### config.mk
export PLATFORM = ihp-sg13g2
export DESIGN_NAME = serial_subtractor
export DESIGN_NICKNAME = d
export VERILOG_FILES = /design/src/rtl/serial_sub_pkg.sv /design/src/rtl/serial_subtractor_fullsubtractor.sv /design/src/rtl/serial_subtractor.sv
export SDC_FILE = /design/constraint.sdc
export NUM_CORES = 1
export LEC_CHECK = 0
export ABC_AREA = 1
export ABC_CLOCK_PERIOD_IN_PS = 2300
export BUFFER_PORTS_ARGS = -buffer_cell sg13g2_buf_4
export CAP_MARGIN = 20
export CORE_MARGIN = 20
export CORE_UTILIZATION = 63
export CTS_BUF_LIST = sg13g2_buf_8
export DETAILED_ROUTE_END_ITERATION = 10
export PLACE_DENSITY = 0.89
export RECOVER_POWER = 50
export SLEW_MARGIN = 20
export SYNTH_ARGS = -nofsm -noshare
export SYNTH_HDL_FRONTEND = slang
export SYNTH_SLANG_ARGS = --single-unit
### constraint.sdc
create_clock -name clk_i -period 2.3 [get_ports clk_i]
set_clock_uncertainty 0.15 [all_clocks]
set_input_delay 0.345 -clock clk_i [delete_from_list [all_inputs] [get_ports clk_i]]
set_output_delay 0.345 -clock clk_i [all_outputs]
set_load 0.01 [all_outputs]
### src/rtl/serial_sub_pkg.sv
// Shared types and defaults for the bit-serial subtractor.
package serial_sub_pkg;

    localparam int unsigned SUB_DEFAULT_WIDTH = 8;

    typedef enum logic [1:0] {
        IDLE,
        SHIFT,
        DONE
    } sub_state_t;

endpackage

### src/rtl/serial_subtractor_fullsubtractor.sv
// Single-bit full subtractor cell: diff = a - b - borrow_in.
module fullsubtractor (
    input  logic a_i,
    input  logic b_i,
    input  logic borrow_i,
    output logic diff_o,
    output logic borrow_o
);

    assign diff_o   = a_i ^ b_i ^ borrow_i;
    assign borrow_o = (~a_i & b_i) | (~(a_i ^ b_i) & borrow_i);

endmodule

### src/rtl/serial_subtractor.sv
// Bit-serial subtractor, LSB first, valid/ready on both sides.
// Optional signed-overflow flag enabled by defining SERIAL_SUBTRACTOR_OVF_EN.
module serial_subtractor
    import serial_sub_pkg::*;
#(
    parameter int unsigned WIDTH = SUB_DEFAULT_WIDTH
) (
    input  logic             clk_i,
    input  logic             rst_ni,
    input  logic [WIDTH-1:0] a_i,
    input  logic [WIDTH-1:0] b_i,
    input  logic             valid_i,
    output logic             ready_o,
    output logic [WIDTH-1:0] diff_o,
    output logic             borrow_o,
    output logic             ovf_o,
    output logic             valid_o,
    input  logic             ready_i
);

    localparam int unsigned CW = $clog2(WIDTH + 1);

    sub_state_t       r_state;
    sub_state_t       w_state_next;
    logic [WIDTH-1:0] r_a;
    logic [WIDTH-1:0] r_b;
    logic [WIDTH-1:0] r_diff_sh;
    logic [WIDTH-1:0] r_diff;
    logic [CW-1:0]    r_count;
    logic             r_bw;
    logic             r_borrow;
    logic             w_d;
    logic             w_bw_next;
    logic             w_load;
    logic             w_step;
    logic             w_finish;

    assign w_load   = (r_state == IDLE) && valid_i;
    assign w_step   = (r_state == SHIFT) && (r_count != CW'(WIDTH));
    // One extra SHIFT cycle after the last bit publishes the result into DONE.
    assign w_finish = (r_state == SHIFT) && (r_count == CW'(WIDTH));

    fullsubtractor u_fullsub (
        .a_i      (r_a[0]),
        .b_i      (r_b[0]),
        .borrow_i (r_bw),
        .diff_o   (w_d),
        .borrow_o (w_bw_next)
    );

    always_ff @(posedge clk_i or negedge rst_ni) begin
        if (!rst_ni) begin
            r_state <= IDLE;
        end else begin
            r_state <= w_state_next;
        end
    end

    always_comb begin
        w_state_next = r_state;
        unique case (r_state)
            IDLE:    if (valid_i) w_state_next = SHIFT;
            SHIFT:   if (w_finish) w_state_next = DONE;
            DONE:    if (ready_i) w_state_next = IDLE;
            default: w_state_next = IDLE;
        endcase
    end

    always_comb begin
        ready_o = (r_state == IDLE);
        valid_o = (r_state == DONE);
    end

    always_ff @(posedge clk_i or negedge rst_ni) begin
        if (!rst_ni) begin
            r_a       <= '0;
            r_b       <= '0;
            r_diff_sh <= '0;
            r_diff    <= '0;
            r_count   <= '0;
            r_bw      <= 1'b0;
            r_borrow  <= 1'b0;
        end else if (w_load) begin
            r_a       <= a_i;
            r_b       <= b_i;
            r_diff_sh <= '0;
            r_count   <= '0;
            r_bw      <= 1'b0;
        end else if (w_step) begin
            r_a       <= r_a >> 1;
            r_b       <= r_b >> 1;
            r_diff_sh <= {w_d, r_diff_sh[WIDTH-1:1]};
            r_bw      <= w_bw_next;
            r_count   <= r_count + CW'(1);
        end else if (w_finish) begin
            r_diff   <= r_diff_sh;
            r_borrow <= r_bw;
        end
    end

    assign diff_o   = r_diff;
    assign borrow_o = r_borrow;

`ifdef SERIAL_SUBTRACTOR_OVF_EN
    logic r_a_msb;
    logic r_b_msb;
    logic r_ovf;

    // Operand MSBs are shifted out during SHIFT, so they are kept from load time.
    always_ff @(posedge clk_i or negedge rst_ni) begin
        if (!rst_ni) begin
            r_a_msb <= 1'b0;
            r_b_msb <= 1'b0;
            r_ovf   <= 1'b0;
        end else if (w_load) begin
            r_a_msb <= a_i[WIDTH-1];
            r_b_msb <= b_i[WIDTH-1];
        end else if (w_finish) begin
            r_ovf <= (r_a_msb != r_b_msb) && (r_diff_sh[WIDTH-1] != r_a_msb);
        end
    end

    assign ovf_o = r_ovf;
`else
    assign ovf_o = 1'b0;
`endif

endmodule

==> results of run 1 <==
metal layers:
metal,track usage [%],vias to the layer above,routed length (um)
Metal1,-,919,-
Metal5,0,-,0
Metal4,0.103,0,183
Metal3,10.1,44,2580
Metal2,19.0,746,3760
critical path: stages, from the launching register on:
cell	delay (ps)
dfrbpq_1	230
nor2_1	130
nand2_2	110
inv_1	60
nand2_1	150
buf_1	160
buf_1	170
o21ai_1	130
power by group through the flow:
stage / Sequential [uW] / Combinational [uW] / Clock (uW)
after floorplan: 1450 / 587 / 0
after global placement: 1460 / 775 / 0
after detailed placement: 1460 / 808 / 0
after CTS: 1460 / 818 / 463
after global routing: 1480 / 892 / 482
final: 1460 / 791 / 454
stage by stage:
stage | util, % | setup slack [ps]
detailed placement | 75.7 | 919
CTS | 79.6 | 967
floorplan | - | 1270
global route | 78.8 | 777
global placement | 75.7 | 953
finish | 78.8 | 883
cell usage in the layout, fill, tap and decap left out, types with 5 or more instances in the layout:
master / count
inv_1: 16
dlygate4sd2_1: 5
o21ai_1: 12
nand3_1: 38
nand2_2: 13
dfrbpq_1: 40
nand2_1: 95
buf_8: 9
buf_4: 20
buf_1: 28
worst paths after layout:
| kind | start | to | cells past startpoint |
|---|---|---|---|
| setup / recovery | r_count[0] | diff_o[5] | 7 |
| hold / removal | diff_o[2] | diff_o[2] | 2 |
| setup reg to reg | r_count[0] | diff_o[5] | 7 |
| hold reg to reg | diff_o[2] | diff_o[2] | 2 |
| max in group asynchronous | rst_ni | diff_o[2] | 4 |
| min in group asynchronous | rst_ni | r_state[1] | 1 |
registers in the layout, indices dropped and copies added, names as in the netlist:
| name | cells |
|---|---|
| diff_o | 8 |
| r_a | 8 |
| r_b | 8 |
| r_diff_sh | 8 |
| r_count | 4 |
| r_state | 2 |
| borrow_o | 1 |
| r_bw | 1 |
logic make-up after synthesis:
family | count (synthesis)
simple gates | 163
flops | 40
buf+inv | 32
compound gates | 15
other cells | 1
final cells by class:
class / count / area (um^2)
sequential: 40 / 1960
tie: 1 / 7.26
fill: 242 / 1160
inverter: 19 / 109
clock buffer: 9 / 212
timing repair buffer: 53 / 566
multi-input combinational: 178 / 1460
==> flow_metrics.py, run 1 <==
metrics = {
    "synth": {
        "yosysUniqueCellTypes": 20,
        "synth_seq_area_share_pct": 52.8,
        "yosys-top-cells-area": "dfrbpq_1 (53%), nand2_1 (18%), nand3_1 (9.3%)",
        "netlist_instances": 251,
        "synth_top_area_cell": "dfrbpq_1",
        "synth_comb_area_leader": "simple AND/OR/NAND/NOR gates",
        "syn_area_um2": 3710,
        "synthFlopType": "dfrbpq_1",
        "synth-compound-area-share_pct": 3.67,
        "yosys_warnings": 1,
        "synth.most_common_cell": "nand2_1",
        "synth_mux_area_share_pct": 0,
        "synthXorXnorAreaFrac_pct": 0,
        "ys_ff_latch": 40,
        "postSynthAreaPerCell_um2": 14.8,
        "synthesis.nets": 271,
        "synthTopCellsByCount": "nand2_1 (94), dfrbpq_1 (40), nand3_1 (38)",
        "synth-simple-area-share_pct": 36.0,
        "synth_top_area_share_pct": 52.8,
    },
    "floorplan": {
        "start_util_pct": 67.7,
        "die_h_um": 117,
        "die-area_um2": 13600,
        "die-width_um": 117,
        "design.portCount": 32,
        "num_rows": 19,
        "nWellTaps": 0,
        "coreArea_um2": 5480,
    },
    "power": {
        "combPwrFrac_pct": 29.3,
        "p_switching_uw": 760,
        "internal-power_uw": 1940,
        "power_leakage_uw": 0.0993,
        "vdd_drop_max_v": 0.00525,
        "seq_power_share_pct": 53.9,
        "clkPwrFrac_pct": 16.8,
        "power_density_nw_per_um2": 625,
        "swShare_pct": 28.1,
        "p_total_uw": 2700,
    },
    "global_route": {
        "grt_pass1_vias": 1695,
        "overflow": 0,
        "grt_antenna_before_repair": 0,
        "grt_use_total_pct": 7.01,
        "grt_pass1_wl_um": 10600,
        "grt_max_degree": 9,
    },
    "detailed_routing": {
        "routed_via_density": 5.70,
        "vias": 1709,
        "drcViolationCount": 0,
        "ant_nets": 0,
        "wirelength_um": 6520,
        "drt_iter0_drc": 105,
        "first_pass_iters": 4,
        "wl_per_cell_um": 21.7,
    },
    "min_path": {
        "hold_path.class": "reg -> reg",
    },
    "setup_path": {
        "critPathLaunchType": "flop",
        "r2r_slack_ps": 880,
        "path_max_fanout": 8,
        "cp-end-kind": "flop",
        "required_ps": 2180,
        "critical_path_class": "reg -> reg",
        "arrival_ps": 1290,
    },
    "run_status": {
        "status": "complete, no violations",
    },
    "clock_tree": {
        "path_clk_slew_ps": 30,
        "cts_tree": "done",
        "post-cts-setup-buffers": 0,
        "cts_sinks": 40,
        "cts_root_buf": "buf_8",
        "cts_resized": 0,
        "cts-htree-levels": 3,
        "numCtsBuffers": 9,
        "clockBufferDepth": 2,
        "ctsHoldBuffers": 0,
        "clk_latency_ps": 170,
    },
    "timing": {
        "finalSetupViolations": 0,
        "post-route-period-util_pct": 61.6,
        "drv_slew": 0,
        "finalHoldViolCount": 0,
        "slew_headroom_pct": 90.7,
        "holdWs_ps": 132,
        "fin_crit_ps": 1420,
        "rsz0062_at_grt": "no",
        "drv_fanout": 0,
        "fmax_mhz": 706,
        "setup_tns_ps": 0,
        "tightestPinTransition_ps": 234,
    },
    "place": {
        "dpl.cell_count": 291,
        "placed_cell_area_um2": 4150,
        "place_congestion": 0.506,
        "hpwlAfterDp_um": 4930,
        "port_buffers": 30,
    },
    "cells_and_area": {
        "drive_above_1_share_pct": 15.7,
        "fin_area_um2": 4320,
        "nets": 322,
        "stdcell_count": 300,
        "area_growth_pct": 16.3,
        "num_antenna_cells": 0,
    },
    "job": {
        "drv_cap": 0,
    },
}
Note: power is estimated with default switching activity, not from simulation.
==> inputs of run 2 (changes only) <==
--- a/config.mk
+++ b/config.mk
@@ -6,14 +6,14 @@
 export NUM_CORES = 1
 export LEC_CHECK = 0
 export ABC_AREA = 1
-export ABC_CLOCK_PERIOD_IN_PS = 2300
+export ABC_CLOCK_PERIOD_IN_PS = 1200
 export BUFFER_PORTS_ARGS = -buffer_cell sg13g2_buf_4
 export CAP_MARGIN = 20
 export CORE_MARGIN = 20
-export CORE_UTILIZATION = 63
+export CORE_UTILIZATION = 52
 export CTS_BUF_LIST = sg13g2_buf_8
 export DETAILED_ROUTE_END_ITERATION = 10
-export PLACE_DENSITY = 0.89
+export PLACE_DENSITY = 0.78
 export RECOVER_POWER = 50
 export SLEW_MARGIN = 20
 export SYNTH_ARGS = -nofsm -noshare
==> constraint.sdc (replaced) <==
create_clock -name clk_i -period 1.2 [get_ports clk_i]
set_clock_uncertainty 0.15 [all_clocks]
set_input_delay 0.18 -clock clk_i [delete_from_list [all_inputs] [get_ports clk_i]]
set_output_delay 0.18 -clock clk_i [all_outputs]
set_load 0.01 [all_outputs]
==> run 2 against run 1 <==
Combinational power increased by 110%. Sequential share of layout area decreased by 1.5 points. Worst hold slack got worse by 100 ps. Wire length decreased by 6.3%. Critical path depth decreased by 4. Non-clock buffer count increased by 8. Sequential power increased by 90%. Worst setup slack got worse by 820 ps.
==> flow_metrics.py, run 2 (synthesized netlist as in run 1, its figures left out) <==
metrics = {
    "run_status": {
        "status": "complete, no violations",
    },
    "floorplan": {
        "start_util_pct": 55.7,
        "die-area_um2": 15500,
        "die_h_um": 124,
        "nWellTaps": 0,
        "die-width_um": 124,
        "num_rows": 21,
        "coreArea_um2": 6670,
        "design.portCount": 32,
    },
    "setup_path": {
        "cp-end-kind": "output pin",
        "path_max_fanout": 8,
        "r2r_slack_ps": 90,
        "critPathLaunchType": "flop",
        "r2r-end": "r_b[6]",
        "critical_path_class": "reg -> out",
        "required_ps": 870,
        "regToRegStartpoint": "r_state[0]",
        "ff2ff_path_depth": 8,
        "arrival_ps": 800,
    },
    "clock_tree": {
        "cts_sinks": 40,
        "clk_latency_ps": 170,
        "path_clk_slew_ps": 30,
        "numCtsBuffers": 9,
        "cts-htree-levels": 3,
        "cts_root_buf": "buf_8",
        "cts_tree": "done",
        "clockBufferDepth": 2,
    },
    "timing": {
        "finalSetupViolations": 0,
        "finalHoldViolCount": 0,
        "fmax_mhz": 883,
        "drv_fanout": 0,
        "drv_slew": 0,
        "rsz0062_at_grt": "yes",
        "fin_crit_ps": 1130,
        "slew_headroom_pct": 91.4,
        "holdWs_ps": 29.9,
        "tightestPinTransition_ps": 216,
        "post-route-period-util_pct": 94.4,
    },
    "power": {
        "p_total_uw": 5330,
        "power_leakage_uw": 0.168,
        "power_density_nw_per_um2": 1190,
        "vdd_drop_max_v": 0.00688,
    },
    "detailed_routing": {
        "drcViolationCount": 0,
        "wl_per_cell_um": 19.8,
        "vias": 1684,
        "routed_via_density": 5.47,
        "wirelength_um": 6110,
        "first_pass_iters": 4,
        "drt_iter0_drc": 60,
        "ant_nets": 0,
    },
    "cells_and_area": {
        "mostFrequentLayoutCell": "nand2_1",
        "final_cell_mix": "nand2_1 (93), dfrbpq_1 (40), nand3_1 (38), buf_1 (26), buf_4 (24)",
        "fill_cells": 332,
        "num_antenna_cells": 0,
        "nets": 330,
        "drive_above_1_share_pct": 19.8,
        "area_growth_pct": 20.3,
    },
    "global_route": {
        "grt_antenna_before_repair": 0,
        "overflow": 0,
        "grt_pass1_vias": 1719,
        "grtUsagemetal3_pct": 8.74,
        "top_usage_layer": "Metal2",
        "grt_pass1_wl_um": 10300,
        "grt_max_degree": 9,
        "use_metal2_pct": 15.6,
        "grt_use_total_pct": 5.86,
        "metal4_usage_pct": 0,
    },
    "min_path": {
        "min_from": "b_i[7]",
        "hold_path_end": "r_b[7]",
        "hold_path.class": "in -> reg",
        "holdPathStages": 3,
    },
    "place": {
        "hpwlAfterDp_um": 4900,
        "place_congestion": 0.509,
        "port_buffers": 30,
    },
    "job": {
        "drv_cap": 0,
    },
}
run 2: cell count changes in the layout (fill, tap and decap cells not counted), sizes merged:
cell,change
buf,+9
dlygate4sd2,-1
run 2: critical path: stages, from the launching register on:
cell and delay, ps:
dfrbpq_1 200, nor2_2 110, buf_1 180, buf_4 140
run 2: where the power goes:
part | switching, uW | internal, uW
Clock | 322 | 549
Sequential | 190 | 2580
Combinational | 937 | 750
Total | 1450 | 3880
run 2: area by class of cell:
| type | instances | area [um^2] | share of cell area, % |
|---|---|---|---|
| clock buffers | 9 | 212 | 4.75 |
| inverters | 19 | 109 | 2.44 |
| multi-input cells | 178 | 1480 | 33.0 |
| flip-flops and latches | 40 | 1960 | 43.9 |
| tie cells | 1 | 7.26 | 0.163 |
| repair buffers | 61 | 702 | 15.7 |
run 2: routing by layer:
| metal | up-vias | wire length [um] | share of wire, % |
|---|---|---|---|
| Metal3 | 17 | 2530 | 41 |
| Metal5 | - | 0 | 0 |
| Metal4 | 0 | 90 | 1.5 |
| Metal2 | 729 | 3490 | 57 |
| Metal1 | 938 | - | - |
run 2: worst max-delay path by stage:
stage / start / end / slack (ps) / cells after the start
2_1_floorplan: r_count[0] / r_a[0] / 210 / 8
5_1_grt: r_state[0] / ready_o / -2 / 3
4_1_cts: r_state[0] / r_b[6] / 40 / 8
6_report: r_state[0] / ready_o / 70 / 3
3_5_place_dp: r_state[0] / r_b[6] / 50 / 8
3_3_place_gp: r_state[0] / r_b[6] / 70 / 8
run 2: stage by stage:
step           cells  setup TNS, ps  util, %  area [um^2]  worst slack, ps
5_1_grt          308          -1.88     67.0         4470            -1.88
2_1_floorplan    251              0        -         3710              211
4_1_cts          308              0     67.3         4490             42.2
3_3_place_gp     299              0     64.2         4280             71.2
6_report         308              0     67.0         4470             67.7
3_5_place_dp     299              0     64.2         4280             48.3
run 2: timing repair:
action,in CTS,in global routing
setup buffers,0,0
endpoints found under the setup margin,0,10
resized for setup,0,4
hold buffers,0,0
==> inputs of run 3 (changes only) <==
--- a/config.mk
+++ b/config.mk
@@ -7,7 +7,7 @@
 export LEC_CHECK = 0
 export ABC_AREA = 1
 export ABC_CLOCK_PERIOD_IN_PS = 1200
-export BUFFER_PORTS_ARGS = -buffer_cell sg13g2_buf_4
+export BUFFER_PORTS_ARGS = -buffer_cell sg13g2_buf_2
 export CAP_MARGIN = 20
 export CORE_MARGIN = 20
 export CORE_UTILIZATION = 52
==> run 3 against run 2 <==
Worst hold slack barely moved. Sequential share of layout area rose by 1.9 points. Combinational power fell by 8%. Utilization fell by 2.7 points. Global-route usage fell by 0.30 points. Power fell by 2.7%. Die area did not move. Critical path type unchanged. Register-to-register slack barely moved.
==> flow_metrics.py, run 3 (synthesized netlist as in run 1, its figures left out) <==
metrics = {
    "run_status": {
        "status": "complete, no violations",
    },
    "power": {
        "combPwrFrac_pct": 29.8,
        "power_density_nw_per_um2": 1210,
        "vdd_drop_max_v": 0.00799,
        "p_switching_uw": 1420,
        "swShare_pct": 27.4,
        "clkPwrFrac_pct": 16.7,
        "p_total_uw": 5180,
        "internal-power_uw": 3760,
        "seq_power_share_pct": 53.5,
        "power_leakage_uw": 0.169,
    },
    "cells_and_area": {
        "mostFrequentLayoutCell": "nand2_1",
        "fill_cells": 362,
        "area_growth_pct": 15.4,
        "num_antenna_cells": 0,
        "nets": 328,
        "fin_util_pct": 64.2,
        "drive_above_1_share_pct": 20.3,
        "final_cell_mix": "nand2_1 (93), dfrbpq_1 (40), nand3_1 (38), buf_2 (29), buf_1 (27)",
        "stdcell_count": 306,
    },
    "min_path": {
        "hold_path.class": "in -> reg",
        "min_from": "b_i[7]",
    },
    "clock_tree": {
        "cts_root_buf": "buf_8",
        "clk_latency_ps": 170,
        "clockBufferDepth": 2,
        "cts-htree-levels": 3,
        "ctsHoldBuffers": 0,
        "numCtsBuffers": 9,
        "path_clk_slew_ps": 30,
        "cts_sinks": 40,
        "cts_tree": "done",
    },
    "global_route": {
        "overflow": 0,
        "grt_antenna_before_repair": 0,
        "grt_max_degree": 9,
        "grt_use_total_pct": 5.56,
        "grt_pass1_wl_um": 9760,
        "grt_pass1_vias": 1652,
    },
    "setup_path": {
        "cp_num_buf_inv": 3,
        "path_max_fanout": 8,
        "critPathLaunchType": "flop",
        "cp-end-kind": "output pin",
        "cp_top_family": "buffers and inverters",
        "path_cells": "nor2_2, buf_8, buf_4, buf_2",
        "required_ps": 870,
        "arrival_ps": 790,
        "critPathMaxStageDelay_ps": 190,
        "worst_path_max_delay_cell": "dfrbpq_1",
        "regToRegStartpoint": "r_count[3]",
        "cp-startpoint": "r_state[1]",
        "critical_path_class": "reg -> out",
    },
    "floorplan": {
        "nWellTaps": 0,
        "start_util_pct": 55.7,
        "die-area_um2": 15500,
        "num_rows": 21,
        "design.portCount": 32,
        "die-width_um": 124,
        "die_h_um": 124,
        "coreArea_um2": 6670,
    },
    "detailed_routing": {
        "wl_metal3_um": 2470,
        "metal4_length_um": 99,
        "vias": 1671,
        "wl_per_cell_um": 19.6,
        "drcViolationCount": 0,
        "drt_iter0_drc": 57,
        "wirelength_um": 6000,
        "first_pass_iters": 4,
        "routed_via_density": 5.46,
        "wl_metal2_um": 3430,
        "ant_nets": 0,
    },
    "timing": {
        "slew_headroom_pct": 91.4,
        "drv_fanout": 0,
        "tightestPinTransition_ps": 217,
        "rsz0062_at_grt": "no",
        "finalSetupViolations": 0,
        "fin_crit_ps": 1120,
        "holdWs_ps": 30.3,
        "finalHoldViolCount": 0,
        "drv_slew": 0,
        "setup_tns_ps": 0,
        "fmax_mhz": 894,
        "post-route-period-util_pct": 93.3,
    },
    "place": {
        "hpwlAfterDp_um": 4630,
        "place_congestion": 0.508,
        "port_buffers": 30,
        "dpl.cell_count": 297,
    },
    "job": {
        "drv_cap": 0,
    },
}
[run 3: cell count changes in the layout (fill, tap and decap cells not counted)]
cell,delta
dlygate4sd2_1,-4
buf_2,+25
buf_4,-23
buf_1,+1
buf_8,-1
[run 3: routing by layer]
| metal | GRT usage [%] | vias up | part of all wire, % |
|---|---|---|---|
| Metal4 | 0 | 0 | 1.7 |
| Metal1 | - | 936 | - |
| Metal3 | 8.29 | 23 | 41 |
| Metal2 | 14.8 | 712 | 57 |
| Metal5 | 0 | - | 0 |
[run 3: power groups by stage]
stage | clock network, uW | logic, uW | registers [uW]
final | 864 | 1550 | 2770
after global routing | 920 | 1740 | 2810
after CTS | 881 | 1550 | 2780
after detailed placement | 0 | 1530 | 2790
after global placement | 0 | 1500 | 2780
after floorplan | 0 | 1130 | 2770
[run 3: path summary, 6_finish.rpt]
kind | slack (ps) | end | depth (start not counted)
hold reg to reg | 130 | diff_o[0] | 2
setup / recovery | 80 | ready_o | 4
max in group asynchronous | 440 | diff_o[1] | 2
min in group asynchronous | 280 | diff_o[7] | 2
setup reg to reg | 90 | diff_o[5] | 7
hold / removal | 30 | r_b[7] | 3
[run 3: worst min-delay path, cell delays in order]
cell and delay [ps]:
buf_2 60, nand2_1 30, nand2_1 40
[run 3: cell type report]
cell class                      instances  area [um^2]  share of cell area (%)
Clock buffer                            9          212                    4.96
Tie cell                                1         7.26                   0.169
Inverter                               19          109                    2.54
Sequential cell                        40         1960                    45.7
Multi-Input combinational cell        178         1480                    34.4
Timing Repair Buffer                   59          521                    12.2
[run 3: through the flow]
stage	instance area (um^2)	setup WS, ps
2_1_floorplan	3710	211
4_1_cts	4290	31.6
3_5_place_dp	4070	81.8
3_3_place_gp	4070	83.8
5_1_grt	4280	13.9
6_report	4280	80.8
[run 3: timing repair]
item	in CTS	in global routing
gates resized for setup	1	4
pin swaps	0	1
setup endpoints to repair	1	8
setup buffers	0	0
